File: config.mk
export PLATFORM = asap7
export DESIGN_NAME = svcs_frame_rx
export DESIGN_NICKNAME = d
export VERILOG_FILES = /design/src/rtl/svcs_frame_pkg.sv /design/src/rtl/svcs_out_reg.sv /design/src/rtl/svcs_frame_rx.sv
export SDC_FILE = /design/constraint.sdc
export NUM_CORES = 1
export LEC_CHECK = 0
export ABC_AREA = 1
export BUFFER_PORTS_ARGS = -buffer_cell BUFx2_ASAP7_75t_R
export CORE_MARGIN = 2
export CORE_UTILIZATION = 35
export CORNER = BC
export CTS_CLUSTER_SIZE = 20
export DETAILED_ROUTE_END_ITERATION = 10
export GPL_TIMING_DRIVEN = 1
export RECOVER_POWER = 25
export SLEW_MARGIN = 20
export SYNTH_ARGS = -nofsm -noshare
export SYNTH_HDL_FRONTEND = slang
export SYNTH_SLANG_ARGS = --single-unit
File: constraint.sdc
# times in ps, capacitances in fF
create_clock -name clk -period 544 [get_ports clk]
set_clock_uncertainty 5 [all_clocks]
set_input_delay 27.2 -clock clk [delete_from_list [all_inputs] [get_ports clk]]
set_output_delay 27.2 -clock clk [all_outputs]
set_load 3 [all_outputs]
File: src/rtl/svcs_frame_pkg.sv
// SVCS frame receiver shared definitions: frame type codes, header field
// positions, error codes and receive FSM state encoding.
// Optional feature macro used by importers: SVCS_FRAME_RX_CHKSUM_EN.
package svcs_frame_pkg;

  typedef enum logic [7:0] {
    SVCS_INT   = 8'h01,
    SVCS_REAL  = 8'h02,
    SVCS_INTV  = 8'h03,
    SVCS_REALV = 8'h04
  } svcs_type_e;

  localparam int HDR_TYPE_MSB = 31;
  localparam int HDR_TYPE_LSB = 24;
  localparam int HDR_CNT_MSB  = 15;
  localparam int HDR_CNT_LSB  = 0;

  typedef enum logic [1:0] {
    ERR_NONE   = 2'd0,
    ERR_TYPE   = 2'd1,
    ERR_COUNT  = 2'd2,
    ERR_CHKSUM = 2'd3
  } err_code_e;

  typedef enum logic [2:0] {
    ST_HDR,
    ST_INT_PAY,
    ST_REAL_LO,
    ST_REAL_HI,
    ST_CHK
  } rx_state_e;

  // Integer elements travel as 32-bit two's complement words.
  function automatic logic [63:0] sext32(input logic [31:0] w);
    return {{32{w[31]}}, w};
  endfunction

endpackage

File: src/rtl/svcs_out_reg.sv
// One-entry valid/ready holding register for a decoded element.
// Ports: load/in_* write side (only when ready), valid/data/is_real/idx/last
// read side, ready_out = space available (empty or draining this cycle).
module svcs_out_reg #(
  parameter int CNT_W = 9
) (
  input  logic             clk,
  input  logic             rst_n,
  input  logic             load,
  input  logic [63:0]      in_data,
  input  logic             in_is_real,
  input  logic [CNT_W-1:0] in_idx,
  input  logic             in_last,
  output logic             space,
  input  logic             ready,
  output logic             valid,
  output logic [63:0]      data,
  output logic             is_real,
  output logic [CNT_W-1:0] idx,
  output logic             last
);

  // Accepting while the held element drains gives back-to-back throughput.
  assign space = !valid || ready;

  always_ff @(posedge clk) begin
    if (!rst_n) begin
      valid   <= 1'b0;
      data    <= '0;
      is_real <= 1'b0;
      idx     <= '0;
      last    <= 1'b0;
    end else begin
      if (load) begin
        valid   <= 1'b1;
        data    <= in_data;
        is_real <= in_is_real;
        idx     <= in_idx;
        last    <= in_last;
      end else if (ready) begin
        valid <= 1'b0;
      end
    end
  end

endmodule

File: src/rtl/svcs_frame_rx.sv
// SVCS frame receiver: decodes 32-bit socket words into typed 64-bit elements.
// Ports: s_valid/s_ready/s_data word input; m_valid/m_ready/m_data/m_is_real/
// m_idx/m_last element output; frm_done/err/err_code status pulses; busy.
// Optional SVCS_FRAME_RX_CHKSUM_EN: trailing XOR checksum word checked in ST_CHK.
module svcs_frame_rx
  import svcs_frame_pkg::*;
#(
  parameter int MAX_LEN = 256,
  parameter int CNT_W   = $clog2(MAX_LEN + 1)
) (
  input  logic             clk,
  input  logic             rst_n,
  input  logic             s_valid,
  output logic             s_ready,
  input  logic [31:0]      s_data,
  output logic             m_valid,
  input  logic             m_ready,
  output logic [63:0]      m_data,
  output logic             m_is_real,
  output logic [CNT_W-1:0] m_idx,
  output logic             m_last,
  output logic             frm_done,
  output logic             err,
  output logic [1:0]       err_code,
  output logic             busy
);

  localparam logic [15:0] MAX_LEN_W = 16'(MAX_LEN);

  rx_state_e        state_q, state_d;
  logic [CNT_W-1:0] cnt_q, cnt_d;
  logic [CNT_W-1:0] idx_q, idx_d;
  logic [31:0]      lo_q, lo_d;
  err_code_e        err_code_q, code_now;
  logic             rdy_en_q;
`ifdef SVCS_FRAME_RX_CHKSUM_EN
  logic [31:0]      chk_q, chk_d;
`endif

  logic             accept;
  logic             out_space;
  logic             load;
  logic [63:0]      ld_data;
  logic             ld_real;
  logic             ld_last;
  logic             last_elem;
  logic [7:0]       hdr_type;
  logic [15:0]      hdr_cnt;
  logic             type_ok;
  logic             cnt_ok;
  logic             hdr_real;

  // Held low through reset and released one cycle after rst_n rises.
  always_comb begin
    s_ready = rdy_en_q;
    if (state_q == ST_INT_PAY || state_q == ST_REAL_LO || state_q == ST_REAL_HI) begin
      s_ready = rdy_en_q && out_space;
    end
  end

  assign accept    = s_valid && s_ready;
  assign hdr_type  = s_data[HDR_TYPE_MSB:HDR_TYPE_LSB];
  assign hdr_cnt   = s_data[HDR_CNT_MSB:HDR_CNT_LSB];
  assign last_elem = (idx_q + CNT_W'(1)) == cnt_q;
  assign busy      = state_q != ST_HDR;
  assign err_code  = err ? code_now : err_code_q;

  always_comb begin
    type_ok  = 1'b1;
    cnt_ok   = 1'b0;
    hdr_real = 1'b0;
    case (hdr_type)
      SVCS_INT:   cnt_ok = hdr_cnt == 16'd1;
      SVCS_REAL: begin
        cnt_ok   = hdr_cnt == 16'd1;
        hdr_real = 1'b1;
      end
      SVCS_INTV:  cnt_ok = hdr_cnt != 16'd0 && hdr_cnt <= MAX_LEN_W;
      SVCS_REALV: begin
        cnt_ok   = hdr_cnt != 16'd0 && hdr_cnt <= MAX_LEN_W;
        hdr_real = 1'b1;
      end
      default:    type_ok = 1'b0;
    endcase
  end

  always_comb begin
    state_d  = state_q;
    cnt_d    = cnt_q;
    idx_d    = idx_q;
    lo_d     = lo_q;
`ifdef SVCS_FRAME_RX_CHKSUM_EN
    chk_d    = chk_q;
`endif
    load     = 1'b0;
    ld_data  = '0;
    ld_real  = 1'b0;
    ld_last  = 1'b0;
    frm_done = 1'b0;
    err      = 1'b0;
    code_now = ERR_NONE;
    case (state_q)
      ST_HDR: begin
        if (accept) begin
          if (!type_ok) begin
            err      = 1'b1;
            code_now = ERR_TYPE;
          end else if (!cnt_ok) begin
            err      = 1'b1;
            code_now = ERR_COUNT;
          end else begin
            state_d = hdr_real ? ST_REAL_LO : ST_INT_PAY;
            cnt_d   = hdr_cnt[CNT_W-1:0];
            idx_d   = '0;
`ifdef SVCS_FRAME_RX_CHKSUM_EN
            chk_d   = s_data;
`endif
          end
        end
      end
      ST_INT_PAY, ST_REAL_HI: begin
        if (accept) begin
          load    = 1'b1;
          ld_real = state_q == ST_REAL_HI;
          ld_data = ld_real ? {s_data, lo_q} : sext32(s_data);
          ld_last = last_elem;
`ifdef SVCS_FRAME_RX_CHKSUM_EN
          chk_d   = chk_q ^ s_data;
`endif
          if (last_elem) begin
`ifdef SVCS_FRAME_RX_CHKSUM_EN
            state_d  = ST_CHK;
`else
            state_d  = ST_HDR;
            frm_done = 1'b1;
`endif
          end else begin
            idx_d   = idx_q + CNT_W'(1);
            state_d = ld_real ? ST_REAL_LO : ST_INT_PAY;
          end
        end
      end
      ST_REAL_LO: begin
        if (accept) begin
          lo_d    = s_data;
          state_d = ST_REAL_HI;
`ifdef SVCS_FRAME_RX_CHKSUM_EN
          chk_d   = chk_q ^ s_data;
`endif
        end
      end
`ifdef SVCS_FRAME_RX_CHKSUM_EN
      ST_CHK: begin
        if (accept) begin
          state_d = ST_HDR;
          if (s_data == chk_q) begin
            frm_done = 1'b1;
          end else begin
            err      = 1'b1;
            code_now = ERR_CHKSUM;
          end
        end
      end
`endif
      default: state_d = ST_HDR;
    endcase
  end

  always_ff @(posedge clk) begin
    if (!rst_n) begin
      state_q    <= ST_HDR;
      cnt_q      <= '0;
      idx_q      <= '0;
      lo_q       <= '0;
      err_code_q <= ERR_NONE;
      rdy_en_q   <= 1'b0;
`ifdef SVCS_FRAME_RX_CHKSUM_EN
      chk_q      <= '0;
`endif
    end else begin
      state_q  <= state_d;
      cnt_q    <= cnt_d;
      idx_q    <= idx_d;
      lo_q     <= lo_d;
      rdy_en_q <= 1'b1;
      if (err) begin
        err_code_q <= code_now;
      end
`ifdef SVCS_FRAME_RX_CHKSUM_EN
      chk_q    <= chk_d;
`endif
    end
  end

  svcs_out_reg #(
    .CNT_W(CNT_W)
  ) u_out_reg (
    .clk       (clk),
    .rst_n     (rst_n),
    .load      (load),
    .in_data   (ld_data),
    .in_is_real(ld_real),
    .in_idx    (idx_q),
    .in_last   (ld_last),
    .space     (out_space),
    .ready     (m_ready),
    .valid     (m_valid),
    .data      (m_data),
    .is_real   (m_is_real),
    .idx       (m_idx),
    .last      (m_last)
  );

endmodule

==> key figures, run 1 <==
Timing
  • Crit path time final: 377 ps
  • Final TNS setup: 0 ps
  • Final Hold Vio Count: 0
  • Relative slew margins: 0.481
  • Worst slew pin tran: 166 ps
  • FMAX: 2650 MHz
  • Final number of setup-violating endpoints: 0
  • Period Utilization, post-route: 0.693
  • Slew Viols, Final: 0
  • RSZ-0062 raised after global routing: false

Pwr
  • Power Dens Cells: 6800 mW/mm²
  • Peak supply drop: 0.00203 V
  • P_leak: 0.0787 µW

Die
  • Initial Utilization: 0.355
  • DIE AREA: 449 µm²
  • Core area: 291 µm²
  • Std-Cell Rows: 63
  • I/O pins: 118
  • Chip Width: 21.2 µm
  • Die Y: 21.2 µm

Clock network
  • H-tree Lvls: 4
  • Root Buffer Master: BUFx4
  • CTS tree: done
  • Post_cts resized: 0
  • CTS clk-pin slew, worst paths: 13 ps
  • TritonCTS Sinks: 131
  • CTS buffer count: 17
  • Worst-skew pair later-pin latency: 64 ps
  • CTS max path bufs: 2

Logic synthesis
  • Yosys cell types: 32
  • Ys async rst share: 0
  • Register area share after synthesis: 0.370
  • Synth top area cells: DFFHQNx1 37%, AOI21x1 9.7%, OA21x2 9.3%
  • Mapped Cells: 839
  • Post-synth top area share: 0.370
  • Synth Cell Area: 103 µm²
  • Avg Cell Area, Syn: 0.123 µm²
  • Syn_nets: 875
  • YS warnings: 1
  • Synth area leader: DFFHQNx1
  • Prevailing post-synth register cell: DFFHQNx1
  • Post-synthesis register bit count: 131

Final layout
  • Nets: 1039
  • Area growth syn-to-layout: 19.3%
  • N_diodes: 0
  • Commonest non-fill, non-tap cell in the layout: BUFx2
  • Final instance area: 123 µm²
  • Multi-input gate area: 54.0 µm²
  • Register area: 38.2 µm²
  • Most frequent cells in the layout: 190 x BUFx2, 140 x INVx1, 131 x DFFHQNx1
  • Share of cells above drive strength 1: 0.395
  • Filler cell count: 1483

Min path
  • Worst Hold Class: primary input to flop

Drt
  • DR iter-0 viols: 108
  • ANT nets after route: 0
  • Avg Vias per Cell: 6.52
  • M4 wire len: 197 µm
  • Wirelength per Cell: 2.04 µm
  • WL M3: 1080 µm
  • Drt pass-1 iters: 3
  • DRT M2 WL: 977 µm
  • Final Routed Wirelength: 2330 µm
  • Drt drc: 0
  • Routed vias: 7444

Worst setup path
  • CP max stage delay: 75 ps
  • Type of the worst setup path: flop to flop
  • CP required: 586 ps
  • Slowest stage cell, crit path: AND3x2
  • Buf/Inv on CP: 3
  • Critical Path Start Type: flop
  • CP top delay family: buffers and inverters
  • Crit path cell chain: AND2x2 -> INVx3 -> AOI21x1 -> AND3x2 -> INVx2 -> BUFx16f -> AO21x1 -> AOI21x1
  • Highest net fanout along the worst path: 38
  • Crit path DAT: 419 ps
  • Critical Path Most Common Cell: AOI21x1
  • Worst setup EP type: flop

Placement
  • Final GP Congestion: 0.550
  • Port buffer count: 117
  • DP HPWL: 1580 µm
  • Area after DPL: 111 µm²

GRT
  • Vias in the first global route: 6965
  • Largest net degree at the start of global routing: 68
  • Total grt overflow: 0
  • Total Routing Usage GR: 0.0624
  • First-pass GRT wire length: 3660 µm

Run
  • Max Cap Viol: 0

Run status
  • Status: completed
-- path summary, 6_finish.rpt --
check                     start                 end  slack [ps]  depth (start not counted)
hold / removal       s_data[22]  u_out_reg.data[22]           3                          5
setup / recovery     state_q[0]   u_out_reg.data[4]         167                          8
hold reg to reg   err_code_q[0]       err_code_q[0]          39                          1
setup reg to reg     state_q[0]   u_out_reg.data[4]         167                          8
-- kinds of logic after synthesis --
logic type             Yosys count  share of synthesized area
XOR/XNOR                        11                     0.0174
AO/OA/AOI/OAI                  304                      0.313
flip-flops                     131                      0.370
buffers and inverters          200                      0.108
AND/OR/NAND/NOR                193                      0.192
-- state kept, by name, indices dropped and copies added (netlist names) --
| name | count |
|---|---|
| state_q | 2 |
| err_code_q | 2 |
| idx_q | 9 |
| u_out_reg.idx | 9 |
| lo_q | 32 |
| rdy_en_q | 1 |
| cnt_q | 9 |
| u_out_reg.valid | 1 |
| u_out_reg.data | 64 |
| u_out_reg.last | 1 |
| u_out_reg.is_real | 1 |
-- tightest hold or removal path, cell delays in order --
cell and delay, ps:
BUFx2 10, BUFx2 15, NAND2x1 9, OA21x2 14, AOI21x1 6
-- what timing repair did --
action                                  CTS  global route
endpoints found under the hold margin    95             0
setup buffers                             0             0
endpoints found under the setup margin    0             0
hold buffers                             73             0
-- cells in the mapped netlist (2+ instances only) --
cell / n
AOI21x1: 86
XNOR2x1: 2
NAND2x1: 99
BUFx4f: 4
XNOR2x2: 2
AND3x1: 7
NOR2x2: 5
INVx2: 3
OAI21x1: 20
BUFx6f: 4
DFFHQNx1: 131
BUFx2: 35
BUFx3: 9
AO21x1: 63
OA211x2: 39
OA21x2: 94
XOR2x2: 7
NOR3x1: 4
AND2x2: 8
NOR2x1: 40
INVx3: 2
NAND3x1: 21
NAND2x2: 3
NOR3x2: 2
INVx1: 142
-- layer usage --
| metal | vias up | track usage | share of wire |
|---|---|---|---|
| M1 | 3034 | - | - |
| M2 | 4018 | 0.137 | 0.42 |
| M5 | 0 | 0.0162 | 0.030 |
| M4 | 79 | 0.0294 | 0.085 |
| M7 | - | 0 | 0 |
| M6 | 0 | 0 | 0 |
| M3 | 313 | 0.121 | 0.46 |
-- where the power goes --
part | internal [µW] | switching [µW] | total (µW)
registers | 363 | 0.248 | 364
clock network | 241 | 174 | 415
logic | 28.8 | 31.3 | 60.1
-- area by class of cell --
class,instances,area share
Clock buffer,20,0.0353
Timing Repair Buffer,198,0.124
Clock inverter,12,0.0106
Sequential cell,131,0.310
Inverter,147,0.0532
Tap cell,126,0.0298
Multi-Input combinational cell,508,0.438
-- stage by stage --
stage               power [µW]  hold slack, ps  setup WS, ps   util  std cells
floorplan                  410            13.0           296      -        839
global placement           424            37.2           156  0.383       1034
detailed placement         424            37.5           154  0.383       1034
CTS                        844           0.172           155  0.420       1139
global route               858           0.355           153  0.424       1142
finish                     839            2.70           167  0.424       1142
Note: power is estimated with default switching activity, not from simulation.
==> inputs of run 2 (changes only) <==
Clock period 544 ps to 380 ps, I/O delays scaled along.
==> run 2 against run 1 <==
Critical path depth unchanged. Sequential share of layout area shrank 0.52 points. Routed wire length increased by 2.3%. Cell count increased by 2.2%. Via count up 1.7%. Largest cell class unchanged. Highest routed layer unchanged.
==> key figures, run 2 (synthesis gave the netlist of run 1 again) <==
Worst setup path
  • Reg2reg end: state_q[0]
  • CP required: 356 ps
  • Critical Path Most Common Cell: NOR2x2
  • Crit path cell chain: NOR2x2 -> NAND2x2 -> NOR3x2 -> NAND3x1 -> AOI21x1 -> NOR2x2 -> AND5x1 -> BUFx2
  • R2r setup slk: 92 ps
  • Worst path depth: 8
  • CP max stage delay: 64 ps
  • Type of the worst setup path: flop to output port
  • Worst Setup SP: idx_q[0]
  • R2r startpoint: idx_q[0]
  • Buf/Inv on CP: 1
  • Slowest stage cell, crit path: DFFHQNx1
  • Setup crit end: frm_done
  • CP top delay family: simple AND/OR/NAND/NOR gates
  • Worst setup EP type: output port
  • Highest net fanout along the worst path: 8
  • R2R cell count: 9
  • Crit path DAT: 303 ps
  • Critical Path Start Type: flop

Drt
  • Drt drc: 0
  • Wirelength per Cell: 2.04 µm
  • ANT nets after route: 0
  • Drt pass-1 iters: 3
  • Final Routed Wirelength: 2380 µm
  • Avg Vias per Cell: 6.49
  • DR iter-0 viols: 140
  • Routed vias: 7573

Timing
  • Final setup margin: 52.7 ps
  • Slew Viols, Final: 0
  • FMAX: 3060 MHz
  • Final number of setup-violating endpoints: 0
  • Period Utilization, post-route: 0.861
  • Final Hold Vio Count: 0
  • Final TNS setup: 0 ps
  • Crit path time final: 327 ps
  • Relative slew margins: 0.321
  • RSZ-0062 raised after global routing: false
  • Worst slew pin tran: 217 ps

Placement
  • Port buffer count: 117
  • DP HPWL: 1600 µm
  • Place WS: 93.0 ps
  • Final GP Congestion: 0.533

GRT
  • GRT Max-Usage Layer: M2
  • Total Routing Usage GR: 0.0636
  • Vias in the first global route: 6996
  • Largest net degree at the start of global routing: 95
  • Grt M4 use: 0.0281
  • First-pass GRT wire length: 3710 µm
  • M3 Usage GRT: 0.124
  • GR Layer Usage M2: 0.140
  • Total grt overflow: 0

Pwr
  • Switch Pwr: 299 µW
  • Peak supply drop: 0.00277 V
  • Sequential share of power: 0.409
  • Power Dens Cells: 10100 mW/mm²
  • P_leak: 0.0802 µW
  • Net Sw Frac: 0.235
  • Clock power frac: 0.522
  • Comb pwr share: 0.069
  • Pint: 973 µW

Clock network
  • Root Buffer Master: BUFx4
  • Setup bufs post-CTS: 0
  • Post_cts resized: 0
  • TritonCTS Sinks: 131
  • CTS tree: done
  • CTS max path bufs: 2
  • H-tree Lvls: 4
  • CTS buffer count: 17
  • CTS clk-pin slew, worst paths: 16 ps
  • Worst-skew pair later-pin latency: 63 ps

Final layout
  • Share of cells above drive strength 1: 0.409
  • Area growth syn-to-layout: 21.4%
  • Nets: 1064
  • Register area: 38.2 µm²
  • Commonest non-fill, non-tap cell in the layout: BUFx2
  • Most frequent cells in the layout: 214 x BUFx2, 140 x INVx1, 131 x DFFHQNx1
  • Multi-input gate area: 54.0 µm²
  • Max reg flops: 64
  • N_diodes: 0
  • Largest Register: u_out_reg.data
  • Filler cell count: 1475
  • Biggest regs: u_out_reg.data x64, lo_q x32
  • Final Util: 0.431

Min path
  • Min-delay src: s_data[20]
  • Worst Hold Class: primary input to flop

Die
  • Die Y: 21.2 µm
  • Initial Utilization: 0.355
  • DIE AREA: 449 µm²
  • Core area: 291 µm²
  • Chip Width: 21.2 µm
  • I/O pins: 118
  • Std-Cell Rows: 63

Run
  • Max Cap Viol: 0

Run status
  • Status: completed
run 2: power groups by stage:
stage,Combinational (µW),Sequential (µW),Clock [µW]
5_1_grt,92.0,520,687
3_3_place_gp,69.9,538,0
6_report,87.7,521,664
3_5_place_dp,69.9,538,0
4_1_cts,87.4,521,669
2_1_floorplan,48.9,538,0
run 2: worst register-to-register path, stage by stage (launching register included):
cell	delay, ps
DFFHQNx1	64
NOR2x2	25
NAND2x2	26
NOR3x2	22
XOR2x2	36
XNOR2x1	24
INVx3	10
NAND3x2	36
NAND3x1	15
AOI21x1	11
run 2: worst min-delay path by stage:
stage,endpoint,depth (start not counted)
5_1_grt,lo_q[27],4
6_report,u_out_reg.data[20],6
4_1_cts,lo_q[26],4
2_1_floorplan,rdy_en_q,0
3_5_place_dp,err_code_q[0],1
3_3_place_gp,u_out_reg.data[63],2
run 2: area by class of cell:
class	instances	area share
inverter	147	0.0523
tap	126	0.0293
sequential	131	0.305
multi-input combinational	508	0.430
clock inverter	9	0.00744
clock buffer	23	0.0416
timing repair buffer	223	0.134
run 2: repair_timing:
| action | 4_1_cts | 5_1_grt |
|---|---|---|
| setup endpoints to repair | 0 | 0 |
| hold endpoints to repair | 104 | 4 |
| hold buffers | 92 | 4 |
run 2: per-stage QoR:
stage	hold slack [ps]	power, µW	cell area (µm²)	instances
5_1_grt	0.0742	1300	125	1167
3_5_place_dp	37.3	608	112	1038
3_3_place_gp	37.4	608	112	1038
4_1_cts	0.0926	1280	125	1162
6_report	1.95	1270	125	1167
2_1_floorplan	4.80	586	103	839
run 2: layer usage:
layer  share of wire  vias to the layer above  wire length (µm)
M7                 0                        -                 0
M6                 0                        0                 0
M5             0.031                        0                73
M4             0.086                       84               204
M3              0.47                      335              1130
M2              0.41                     4070               976
M1                 -                     3084                 -
